$ cat config.mk
export PLATFORM = ihp-sg13g2
export DESIGN_NAME = turnstile_fsm
export DESIGN_NICKNAME = d
export VERILOG_FILES = /design/src/rtl/turnstile_pkg.sv /design/src/rtl/rise_edge_det.sv /design/src/rtl/turnstile_fsm.sv
export SDC_FILE = /design/constraint.sdc
export NUM_CORES = 1
export LEC_CHECK = 0
export ABC_AREA = 1
export BUFFER_PORTS_ARGS = -buffer_cell sg13g2_buf_2
export CORE_AREA = 20 20 83 86
export CTS_CLUSTER_SIZE = 8
export DETAILED_ROUTE_END_ITERATION = 6
export DIE_AREA = 0 0 103 106
export HOLD_SLACK_MARGIN = 0.05
export SLEW_MARGIN = 40
export SYNTH_ARGS = -nofsm -noshare
export SYNTH_HDL_FRONTEND = slang
export SYNTH_SLANG_ARGS = --single-unit
$ cat constraint.sdc
create_clock -name clk_i -period 0.86 [get_ports clk_i]
set_input_delay 0.129 -clock clk_i [delete_from_list [all_inputs] [get_ports clk_i]]
set_output_delay 0.129 -clock clk_i [all_outputs]
set_load 0.02 [all_outputs]
$ cat src/rtl/turnstile_pkg.sv
// Shared types for the coin-operated turnstile controller.
// Imported by turnstile_fsm.
package turnstile_pkg;

    typedef enum logic {
        ST_LOCKED,
        ST_UNLOCKED
    } turnstile_state_e;

    localparam turnstile_state_e RST_STATE = ST_LOCKED;

endpackage

$ cat src/rtl/rise_edge_det.sv
// Rising-edge detector: one history flop plus an AND gate.
// History clears on reset, so a level already high at release counts.
module rise_edge_det (
    input  logic clk_i,
    input  logic rst_ni,
    input  logic d_i,
    output logic rise_o
);

    logic d_q;

    always_ff @(posedge clk_i or negedge rst_ni) begin
        if (!rst_ni) begin
            d_q <= 1'b0;
        end else begin
            d_q <= d_i;
        end
    end

    assign rise_o = d_i & ~d_q;

endmodule

$ cat src/rtl/turnstile_fsm.sv
// Turnstile controller: coin edge unlocks, push edge re-locks, counts coins.
// Define TURNSTILE_CNT_SAT_EN to saturate the coin count instead of wrapping.
module turnstile_fsm
    import turnstile_pkg::*;
#(
    parameter int CNT_W = 8
) (
    input  logic             clk_i,
    input  logic             rst_ni,
    input  logic             coin_i,
    input  logic             push_i,
    output logic             locked_o,
    output logic             unlocked_o,
    output logic [CNT_W-1:0] counter_o
);

    turnstile_state_e state_q;
    turnstile_state_e state_d;
    logic [CNT_W-1:0] count_q;
    logic [CNT_W-1:0] count_d;
    logic             coin_rise;
    logic             push_rise;

    rise_edge_det u_coin_det (
        .clk_i  (clk_i),
        .rst_ni (rst_ni),
        .d_i    (coin_i),
        .rise_o (coin_rise)
    );

    rise_edge_det u_push_det (
        .clk_i  (clk_i),
        .rst_ni (rst_ni),
        .d_i    (push_i),
        .rise_o (push_rise)
    );

    always_ff @(posedge clk_i or negedge rst_ni) begin
        if (!rst_ni) begin
            state_q <= RST_STATE;
            count_q <= '0;
        end else begin
            state_q <= state_d;
            count_q <= count_d;
        end
    end

    // A coin always leaves the gate unlocked, even alongside a push:
    // the push spends the old credit and the coin grants a new one.
    always_comb begin
        state_d = state_q;
        priority case (1'b1)
            coin_rise: state_d = ST_UNLOCKED;
            push_rise: state_d = ST_LOCKED;
            default:   state_d = state_q;
        endcase
    end

    always_comb begin
        count_d = count_q;
        if (coin_rise) begin
`ifdef TURNSTILE_CNT_SAT_EN
            if (count_q != '1) begin
                count_d = count_q + CNT_W'(1);
            end
`else
            count_d = count_q + CNT_W'(1);
`endif
        end
    end

    assign locked_o   = (state_q == ST_LOCKED);
    assign unlocked_o = ~locked_o;
    assign counter_o  = count_q;

endmodule

Yosys cells after proc, flatten, opt, wreduce, memory -nomap -nowiden
Cells that the tools add are included.

Add/sub/neg operators: 1. Mux-type cells: 2. Bitwise operators: 5. Reductions and logical operators: 1.

Operator list (number): $add 8x1->8 const B (1); $not 1->1 (3); $and 1x1->1 (2); $mux 1 (2); $reduce_bool 2->1 (1).

Register bits after elaboration: 11. Output and inout bits: 10. Logic and storage cells: 13.

Logic depth before layout (Yosys ltp)
Gate-level depths: netlist of run 1.

Word-level depth: 4. Mapped depth: 5. Gate-level depth less buffers: 5.

Modules after synthesis
Synthesis of run 1 repeated with hierarchy kept, for this count alone.

Cell total of the unflattened synthesis: 42. Area total of the unflattened synthesis: 821.9 um^2.

By module, submodules not included: turnstile_fsm (times used 1, cells an instance 36, area each 687.7 um^2); rise_edge_det (times used 2, cells an instance 3, area each 67.1 um^2).

Worst setup path before layout of run 1
No wires, ideal clock.

Path type: register to register. Start: reg count_q[0], in the netlist counter_o[0]. End: reg count_q[6], in the netlist counter_o[6]. Arrival time: 0.732 ns. Required time: 0.735 ns. Path slack: 0.004 ns. Cell stages (with the launch flop): 5. Period minus slack after synthesis: 0.856 ns. Cells stage by stage: dfrbpq_1 -> nand2_2 -> nor3_2 -> nand4_1 -> xnor2_1.

Word-level cells in the longest chain between the ends: 1.

RTL lines: from (decl) (RTL line turnstile_fsm.sv:19) `logic [CNT_W-1:0] count_q;`; from (signal assigned) (RTL line turnstile_fsm.sv:44) `count_q <= count_d;`; $add 8x1->8 (RTL line turnstile_fsm.sv:67) `count_d = count_q + CNT_W'(1);`.

Every way passes these cells. A chain may end at the register's enable or synchronous reset.

Final worst setup path of run 1
Start: reg u_coin_det.d_q. End: reg count_q[6], in the netlist counter_o[6].

Word-level cells in the longest chain between the ends: 2.

RTL lines: from (decl) (RTL line rise_edge_det.sv:10) `logic d_q;`; from (signal assigned) (RTL line rise_edge_det.sv:16) `d_q <= d_i;`; $not 1->1 (RTL line rise_edge_det.sv:20) `assign rise_o = d_i & ~d_q;`; $and 1x1->1 (RTL line rise_edge_det.sv:20).

Every way passes these cells.

==> impl_metrics.json, run 1 <==
{
  "grt_pass1_wl_mm": 2.30,
  "ios": 14,
  "start_kind": "flop",
  "first_pass_iters": 3,
  "fin_crit_ps": 801,
  "hp-class": "in -> reg",
  "dpl.hpwl_mm": 1.15,
  "antenna_found_initial": 0,
  "ys_seq_area_share_pct": 67.7,
  "drcViolationCount": 0,
  "cts.sinks": 11,
  "grt_overflow": 0,
  "instances_no_fill": 61,
  "path_cells": "inv_4 > nand2_2 > nor3_2 > nand4_1 > xnor2_1",
  "nets": 66,
  "ir_drop_mv": 4.51,
  "tapCellCount": 0,
  "crit_fanout": 5,
  "grt_pass1_vias": 338,
  "cpPeakStageDelay_ps": 200,
  "dp.cells": 54,
  "fp.dieW_um": 103,
  "drv_slew": 0,
  "status": "completed",
  "dieArea_um2": 10900,
  "drv_fanout": 0,
  "dieHeight_um": 106,
  "setup_viol": 0,
  "ys_types": 14,
  "drt-total-wl_mm": 1.48,
  "post-place-ws_ps": 35.1,
  "power_mw": 1.52,
  "post-route-util_pct": 27.0,
  "cp.required_ps": 920,
  "start_util_pct": 21.1,
  "routedWlPerCell_um": 24.2,
  "drive_gt1_share_pct": 34.4,
  "tightest_slew_ps": 153,
  "cts_tree": "built",
  "area_growth_pct": 27.8,
  "cts_buffers": 3,
  "drt_iter0_drc": 17,
  "worstPathArrival_ps": 860,
  "htreeDepth": 1,
  "via_per_inst": 5.11,
  "clk_pin_slew_ps": 70,
  "clockBufferDepth": 2,
  "max_slew_margin_pct": 93.9,
  "worst_slack_ps": 58.8,
  "syn_area_um2": 797,
  "post-route-period-util_pct": 93.2,
  "clock_skew_ps": 8.43,
  "setup_tns_ps": 0,
  "coreArea_um2": 3770,
  "gp_congestion": 0.521,
  "syn_area_per_cell_um2": 21.5,
  "clock.fmax_mhz": 1250,
  "timing_worst_setup_path_type": "reg -> reg",
  "vias": 312,
  "cp-end-kind": "flop",
  "ys_ff_latch": 11,
  "ant_nets": 0,
  "clock-root-buffer": "buf_2",
  "hold_violations": 0,
  "grt_util_all_layers_pct": 2.09,
  "synthesis.instances": 37,
  "syn_nets": 41,
  "n_antenna_cell": 0,
  "powerDensity_nw_per_um2": 1490,
  "clk_latency_ps": 170,
  "yosys_warnings": 1,
  "p_leak_nw": 177,
  "rows": 16,
  "portBuffers": 13,
  "cpMaxStageDelayCell": "dfrbpq_1",
  "grt_max_degree": 8,
  "cap_violations": 0
}
-- cell type report --
class	count	area [um^2]
clock inverters	1	5.44
flip-flops and latches	11	539
fillers	261	2760
repair buffers	20	189
multi-input cells	21	225
inverters	5	32.7
clock buffers	3	27.2
-- worst paths after layout --
check,start,to,slack (ps),cells past startpoint
max,u_coin_det.d_q,counter_o[6],60,5
min,coin_i,counter_o[1],160,3
max reg2reg,u_coin_det.d_q,counter_o[6],60,5
min reg2reg,counter_o[7],counter_o[7],290,1
max in group asynchronous,rst_ni,u_push_det.d_q,450,2
min in group asynchronous,rst_ni,counter_o[3],190,1
-- per-layer routing --
metal | GRT usage (%) | wire length, um
Metal2 | 4.41 | 728
Metal5 | 0 | 0
Metal3 | 3.98 | 749
Metal4 | 0 | 0
-- where the power goes --
| group | switching (mW) | internal (mW) |
|---|---|---|
| combinational | 0.211 | 0.154 |
| sequential | 0.0894 | 0.883 |
| clock | 0.108 | 0.0733 |
-- stage by stage --
stage | hold slack [ps] | cell area, um^2
detailed placement | 229 | 943
CTS | 56.4 | 992
global route | 167 | 1020
floorplan | 161 | 797
finish | 164 | 1020
global placement | 226 | 943
-- Yosys cell counts --
cell type | number | share of area, %
xnor2_1 | 4 | 7.3
nand2_1 | 1 | 0.91
nor2b_1 | 2 | 2.3
nand3_1 | 2 | 2.3
inv_1 | 4 | 2.7
xor2_1 | 1 | 1.8
nor2_1 | 3 | 2.7
nor3_2 | 1 | 2.1
inv_4 | 1 | 1.4
o21ai_1 | 1 | 1.1
nand4_1 | 2 | 2.7
a21oi_1 | 2 | 2.3
nand2_2 | 2 | 2.7
dfrbpq_1 | 11 | 68
-- registers in the layout (all words and copies together) (netlist names) --
signal	cells
u_coin_det.d_q	1
counter_o	8
state_q	1
u_push_det.d_q	1
-- worst max-delay path, delay by kind of cell, from the launching register on --
kind	cells	cell delay (ps)
xor gates and xnor gates	1	120
buffers and inverters	1	30
DFF	1	200
and+or+nand+nor	3	350
-- logic make-up after synthesis --
| logic type | after synthesis | synth area share, % |
|---|---|---|
| and+or+nand+nor | 13 | 15.7 |
| buffers and inverters | 5 | 4.10 |
| AOI/OAI and AO/OA | 3 | 3.42 |
| xor gates and xnor gates | 5 | 9.11 |
| DFF | 11 | 67.7 |
-- cells in the final DEF (no fill, tap or decap) --
| master | instances |
|---|---|
| buf_2 | 17 |
| dfrbpq_1 | 11 |
| inv_1 | 5 |
| xnor2_1 | 4 |
| buf_1 | 4 |
| nor2_1 | 3 |
| nor2b_1 | 2 |
| nand2_2 | 2 |
| nand4_1 | 2 |
| nand3_1 | 2 |
| a21oi_1 | 2 |
| dlygate4sd3_1 | 2 |
| inv_4 | 1 |
| o21ai_1 | 1 |
| nor3_2 | 1 |
| nand2_1 | 1 |
| xor2_1 | 1 |
-- what timing repair did --
action | 4_1_cts | 5_1_grt
setup buffers | 0 | 1
hold buffers | 1 | 1
gates resized for setup | 0 | 1
endpoints found under the hold margin | 1 | 1
setup endpoints to repair | 0 | 5
Power figures use the tool's default switching activity.
==> run 2: changes to the inputs <==
- GPL_TIMING_DRIVEN: unset -> 0
- SYNTH_HIERARCHICAL: unset -> 1
==> run 2 against run 1 <==
Compared with the run above: final cell count increased by 11%; maximum frequency shrank 10%; worst setup slack lost 92 ps; the flow now finishes with violations (negative setup slack); via count up 12%; critical endpoint unchanged; first-iteration DRC count is 18% lower; combinational power decreased by 7.1%; wire length shrank 0.68%; largest cell class unchanged; critical path depth is the same; power shrank 1.9%.
==> impl_metrics.json, run 2 <==
{
  "hp-class": "in -> async",
  "largest_reg_flops": 8,
  "start_util_pct": 21.8,
  "ios": 14,
  "rr_worst_depth": 5,
  "cp.required_ps": 920,
  "drv_fanout": 0,
  "ys.flop_type": "dfrbpq_1",
  "n_antenna_cell": 0,
  "r2r-start": "counter_o[0]",
  "crit_fanout": 5,
  "status": "finished, violations left",
  "synth.area.top_cells": "dfrbpq_1 66%, xnor2_1 5.3%, inv_1 4.6%",
  "ys_types": 15,
  "place_area_um2": 947,
  "drt_iter0_drc": 14,
  "start_kind": "flop",
  "final_area_um2": 1070,
  "grt_overflow": 0,
  "first_pass_iters": 3,
  "htreeDepth": 1,
  "dieArea_um2": 10900,
  "clk_latency_ps": 170,
  "worstPathArrival_ps": 950,
  "drive_gt1_share_pct": 35.3,
  "grt_max_degree": 9,
  "synth_top_area_share_pct": 65.6,
  "gp_congestion": 0.503,
  "dpl.hpwl_mm": 1.15,
  "cts_buffers": 3,
  "wl_metal4_um": 12,
  "dieHeight_um": 106,
  "area_growth_pct": 30.2,
  "rsz0062_at_grt": "true",
  "portBuffers": 13,
  "ant_nets": 0,
  "tightest_slew_ps": 222,
  "post-route-period-util_pct": 104,
  "crit_start": "counter_o[0]",
  "grt_pass1_vias": 397,
  "r2r_slack_ps": -30,
  "cts_tree": "built",
  "grt_util_all_layers_pct": 2.12,
  "rows": 16,
  "power_mw": 1.49,
  "synth_common_cells": "11 x dfrbpq_1, 7 x inv_1, 4 x nand2_1, 3 x xnor2_1",
  "fillers": 272,
  "synthesis.instances": 42,
  "clockBufferDepth": 2,
  "ys_ff_latch": 11,
  "syn_area_per_cell_um2": 19.6,
  "fin_crit_ps": 894,
  "multi_input_area_um2": 245,
  "drt-total-wl_mm": 1.47,
  "tapCellCount": 0,
  "clk_pin_slew_ps": 70,
  "cts.sinks": 11,
  "timing_worst_setup_path_type": "reg -> reg",
  "clock.fmax_mhz": 1120,
  "cp-end-kind": "flop",
  "coreArea_um2": 3770,
  "grt_pass1_wl_mm": 2.38,
  "wl_metal2_um": 688,
  "syn_nets": 46,
  "via_per_inst": 5.12,
  "ir_drop_mv": 3.14,
  "cp-endpoint": "counter_o[6]",
  "yosys_warnings": 5,
  "synth_most_common_cell": "dfrbpq_1",
  "ys_seq_area_share_pct": 65.6,
  "drcViolationCount": 0,
  "layout_common_cells": "16 x buf_2, 11 x dfrbpq_1, 8 x inv_1, 7 x buf_1",
  "nets": 73,
  "drv_slew": 0,
  "regArea_um2": 539,
  "antenna_found_initial": 0,
  "powerDensity_nw_per_um2": 1390,
  "violations": "negative setup slack",
  "route.metal3.wl_um": 766,
  "vias": 348,
  "yosysTopAreaCell": "dfrbpq_1",
  "fp.dieW_um": 103,
  "clock-root-buffer": "buf_2",
  "max_slew_margin_pct": 91.2,
  "p_leak_nw": 170,
  "whs_ps": 164,
  "layout.cells.most_common": "buf_2",
  "cap_violations": 0,
  "hold_violations": 0,
  "setup_viol": 4,
  "r2r_end": "counter_o[6]",
  "worst_slack_ps": -33.6,
  "clock_skew_ps": 2.71,
  "syn_area_um2": 822,
  "routedWlPerCell_um": 21.6
}
-- run 2: cell count changes after synthesis, sizes merged --
cell	delta
a21oi	-1
nor2b	-1
xor2	+1
nor3	+1
nor2	+1
nand2	+1
inv	+4
xnor2	-1
-- run 2: report_power, final --
part / internal (mW) / switching (mW) / total (mW)
logic: 0.147 / 0.191 / 0.339
registers: 0.875 / 0.0966 / 0.972
clock network: 0.0732 / 0.106 / 0.180
total: 1.10 / 0.394 / 1.49
-- run 2: worst min path at each step --
| stage | startpoint | to | slack [ps] | depth (start not counted) |
|---|---|---|---|---|
| 5_1_grt | rst_ni | counter_o[7] | 150 | 1 |
| 3_5_place_dp | coin_i | u_coin_det/d_q | 230 | 1 |
| 2_1_floorplan | coin_i | u_coin_det/d_q | 160 | 0 |
| 6_report | rst_ni | state_q | 160 | 1 |
| 4_1_cts | rst_ni | u_push_det/d_q | 160 | 1 |
| 3_3_place_gp | coin_i | u_coin_det/d_q | 230 | 1 |
-- run 2: stage by stage --
stage | utilization [%] | worst slack [ps] | TNS, ps | std cells
floorplan | - | 2.39 | 0 | 42
global placement | 24.9 | -97.2 | -261 | 55
detailed placement | 25.1 | -146 | -450 | 56
CTS | 28.0 | -35.2 | -96.0 | 67
global route | 28.4 | -123 | -477 | 68
finish | 28.4 | -33.6 | -110 | 68
-- run 2: worst max-delay path, stage by stage, from the launching register on --
cell and delay [ps]:
dfrbpq_1 250, nand3_1 160, nor3_2 160, nand3_1 120
nand2_1 50, nand2_1 40
-- run 2: final cells by class --
type / count / area share (%)
Sequential cell: 11 / 50.3
Clock buffer: 3 / 2.54
Clock inverter: 1 / 0.508
Inverter: 9 / 4.92
Multi-Input combinational cell: 22 / 22.9
Timing Repair Buffer: 22 / 18.8
-- run 2: layer usage --
| metal | share of wire (%) | track usage [%] | vias to the layer above |
|---|---|---|---|
| Metal1 | - | - | 190 |
| Metal2 | 47 | 4.74 | 154 |
| Metal3 | 52 | 3.85 | 4 |
| Metal4 | 0.82 | 0 | 0 |
| Metal5 | 0 | 0 | - |
-- run 2: cell families (layout without fill, tap and decap cells) --
group,count (synthesis),in the layout,synth area share [%]
AND/OR/NAND/NOR,15,15,17.0
flip-flops,11,11,65.6
buffers and inverters,9,35,6.40
XOR/XNOR,5,5,8.83
AO/OA/AOI/OAI,2,2,2.21
-- run 2: what timing repair did --
action,4_1_cts,5_1_grt
setup buffers,5,1
endpoints found under the setup margin,4,5
hold buffers,2,0
endpoints found under the hold margin,2,0
pin swaps,5,4
resized for setup,1,2
==> run 3: changes to the inputs <==
- PLACE_DENSITY: unset -> 0.48
==> run 3 against run 2 <==
Compared with the run above: the run still ends with negative setup slack unresolved; non-clock buffer count is 2 higher; wire length is 2.7% higher; worst setup slack worse by 20 ps; sequential share of layout area is 0.42 points lower; critical path type unchanged.
==> impl_metrics.json, run 3 (synthesis results as in run 2) <==
{
  "whs_ps": 159,
  "area_growth_pct": 31.3,
  "cts.sinks": 11,
  "portBuffers": 13,
  "via_per_inst": 4.83,
  "cap_violations": 0,
  "coreArea_um2": 3770,
  "antenna_found_initial": 0,
  "dp.cells": 56,
  "clk_latency_ps": 170,
  "setup_tns_ps": -107,
  "setup_viol": 4,
  "dieHeight_um": 106,
  "p_leak_nw": 171,
  "place_area_um2": 947,
  "worst_slack_ps": -53.8,
  "drt-total-wl_mm": 1.51,
  "final_area_um2": 1080,
  "hp-class": "in -> async",
  "grt_pass1_vias": 367,
  "drcViolationCount": 0,
  "clock-root-buffer": "buf_2",
  "hold_violations": 0,
  "cts_tree": "built",
  "max_slew_margin_pct": 91.1,
  "rows": 16,
  "routedWlPerCell_um": 21.5,
  "timing_worst_setup_path_type": "reg -> reg",
  "layout_common_cells": "17 x buf_2, 11 x dfrbpq_1, 8 x inv_1, 8 x buf_1, 4 x nand2_1",
  "largest_reg_flops": 8,
  "clock.fmax_mhz": 1090,
  "htreeDepth": 1,
  "clockBufferDepth": 2,
  "first_pass_iters": 2,
  "fillers": 267,
  "clock_skew_ps": 7.66,
  "cts_buffers": 3,
  "tightest_slew_ps": 224,
  "gp_congestion": 0.487,
  "grt_max_degree": 9,
  "crit_fanout": 5,
  "instances_no_fill": 70,
  "post-route-period-util_pct": 106,
  "ant_nets": 0,
  "dpl.hpwl_mm": 1.11,
  "fp.dieW_um": 103,
  "nets": 75,
  "powerDensity_nw_per_um2": 1370,
  "layout.cells.most_common": "buf_2",
  "start_kind": "flop",
  "drt_iter0_drc": 19,
  "n_antenna_cell": 0,
  "drv_slew": 0,
  "start_util_pct": 21.8,
  "grt_util_all_layers_pct": 2.19,
  "grt_overflow": 0,
  "tapCellCount": 0,
  "fin_crit_ps": 914,
  "violations": "negative setup slack",
  "post-route-util_pct": 28.6,
  "grt_pass1_wl_mm": 2.45,
  "ios": 14,
  "rsz0062_at_grt": "true",
  "worstPathArrival_ps": 960,
  "ir_drop_mv": 6.26,
  "drv_fanout": 0,
  "drive_gt1_share_pct": 32.9,
  "vias": 338,
  "cp.required_ps": 910,
  "clk_pin_slew_ps": 60,
  "cp-end-kind": "flop",
  "status": "finished, violations left",
  "dieArea_um2": 10900
}
## run 3: critical path: stages, from the launching register on
cell and delay [ps]:
dfrbpq_1 190, nor2_2 70, nand3_1 140, nor3_2 160
buf_1 110, nand4_1 80, nand2_1 50
## run 3: path summary, 6_finish.rpt
| path | depth (start not counted) | slack [ps] | to | startpoint |
|---|---|---|---|---|
| max | 6 | -50 | counter_o[6] | u_coin_det/d_q |
| max in group asynchronous | 2 | 410 | counter_o[6] | rst_ni |
| max reg2reg | 6 | -50 | counter_o[6] | u_coin_det/d_q |
| min | 1 | 160 | u_coin_det/d_q | rst_ni |
| min reg2reg | 1 | 290 | counter_o[7] | counter_o[7] |
| min in group clk_i | 1 | 290 | counter_o[7] | counter_o[7] |
## run 3: where the power goes
group          switching (mW)  internal, mW
Sequential             0.0909         0.874
Combinational           0.187         0.144
Clock                   0.110        0.0733
Total                   0.388          1.09
## run 3: metrics by stage
step           setup slack [ps]  total power [mW]
2_1_floorplan              2.39              1.14
3_3_place_gp               -129              1.29
3_5_place_dp               -152              1.30
4_1_cts                   -49.0              1.49
5_1_grt                    -152              1.56
6_report                  -53.8              1.48
## run 3: repair_timing
action                                 in CTS  in global routing
resized for setup                           2                  0
setup buffers                               8                  3
hold buffers                                0                  2
setup endpoints to repair                   4                  6
pin swaps                                   4                  3
endpoints found under the hold margin       0                  2
## run 3: routing by layer
metal | vias up | share of wire (%) | GRT usage, % | routed length (um)
Metal4 | 0 | 0 | 0 | 0
Metal5 | - | 0 | 0 | 0
Metal3 | 0 | 45 | 3.36 | 673
Metal2 | 139 | 55 | 5.75 | 832
Metal1 | 199 | - | - | -
## run 3: area by class of cell
class	count	area, um^2	share of cell area [%]
sequential	11	539	49.9
clock inverter	1	5.44	0.504
multi-input combinational	22	238	22.0
inverter	9	52.6	4.87
timing repair buffer	24	218	20.2
clock buffer	3	27.2	2.52
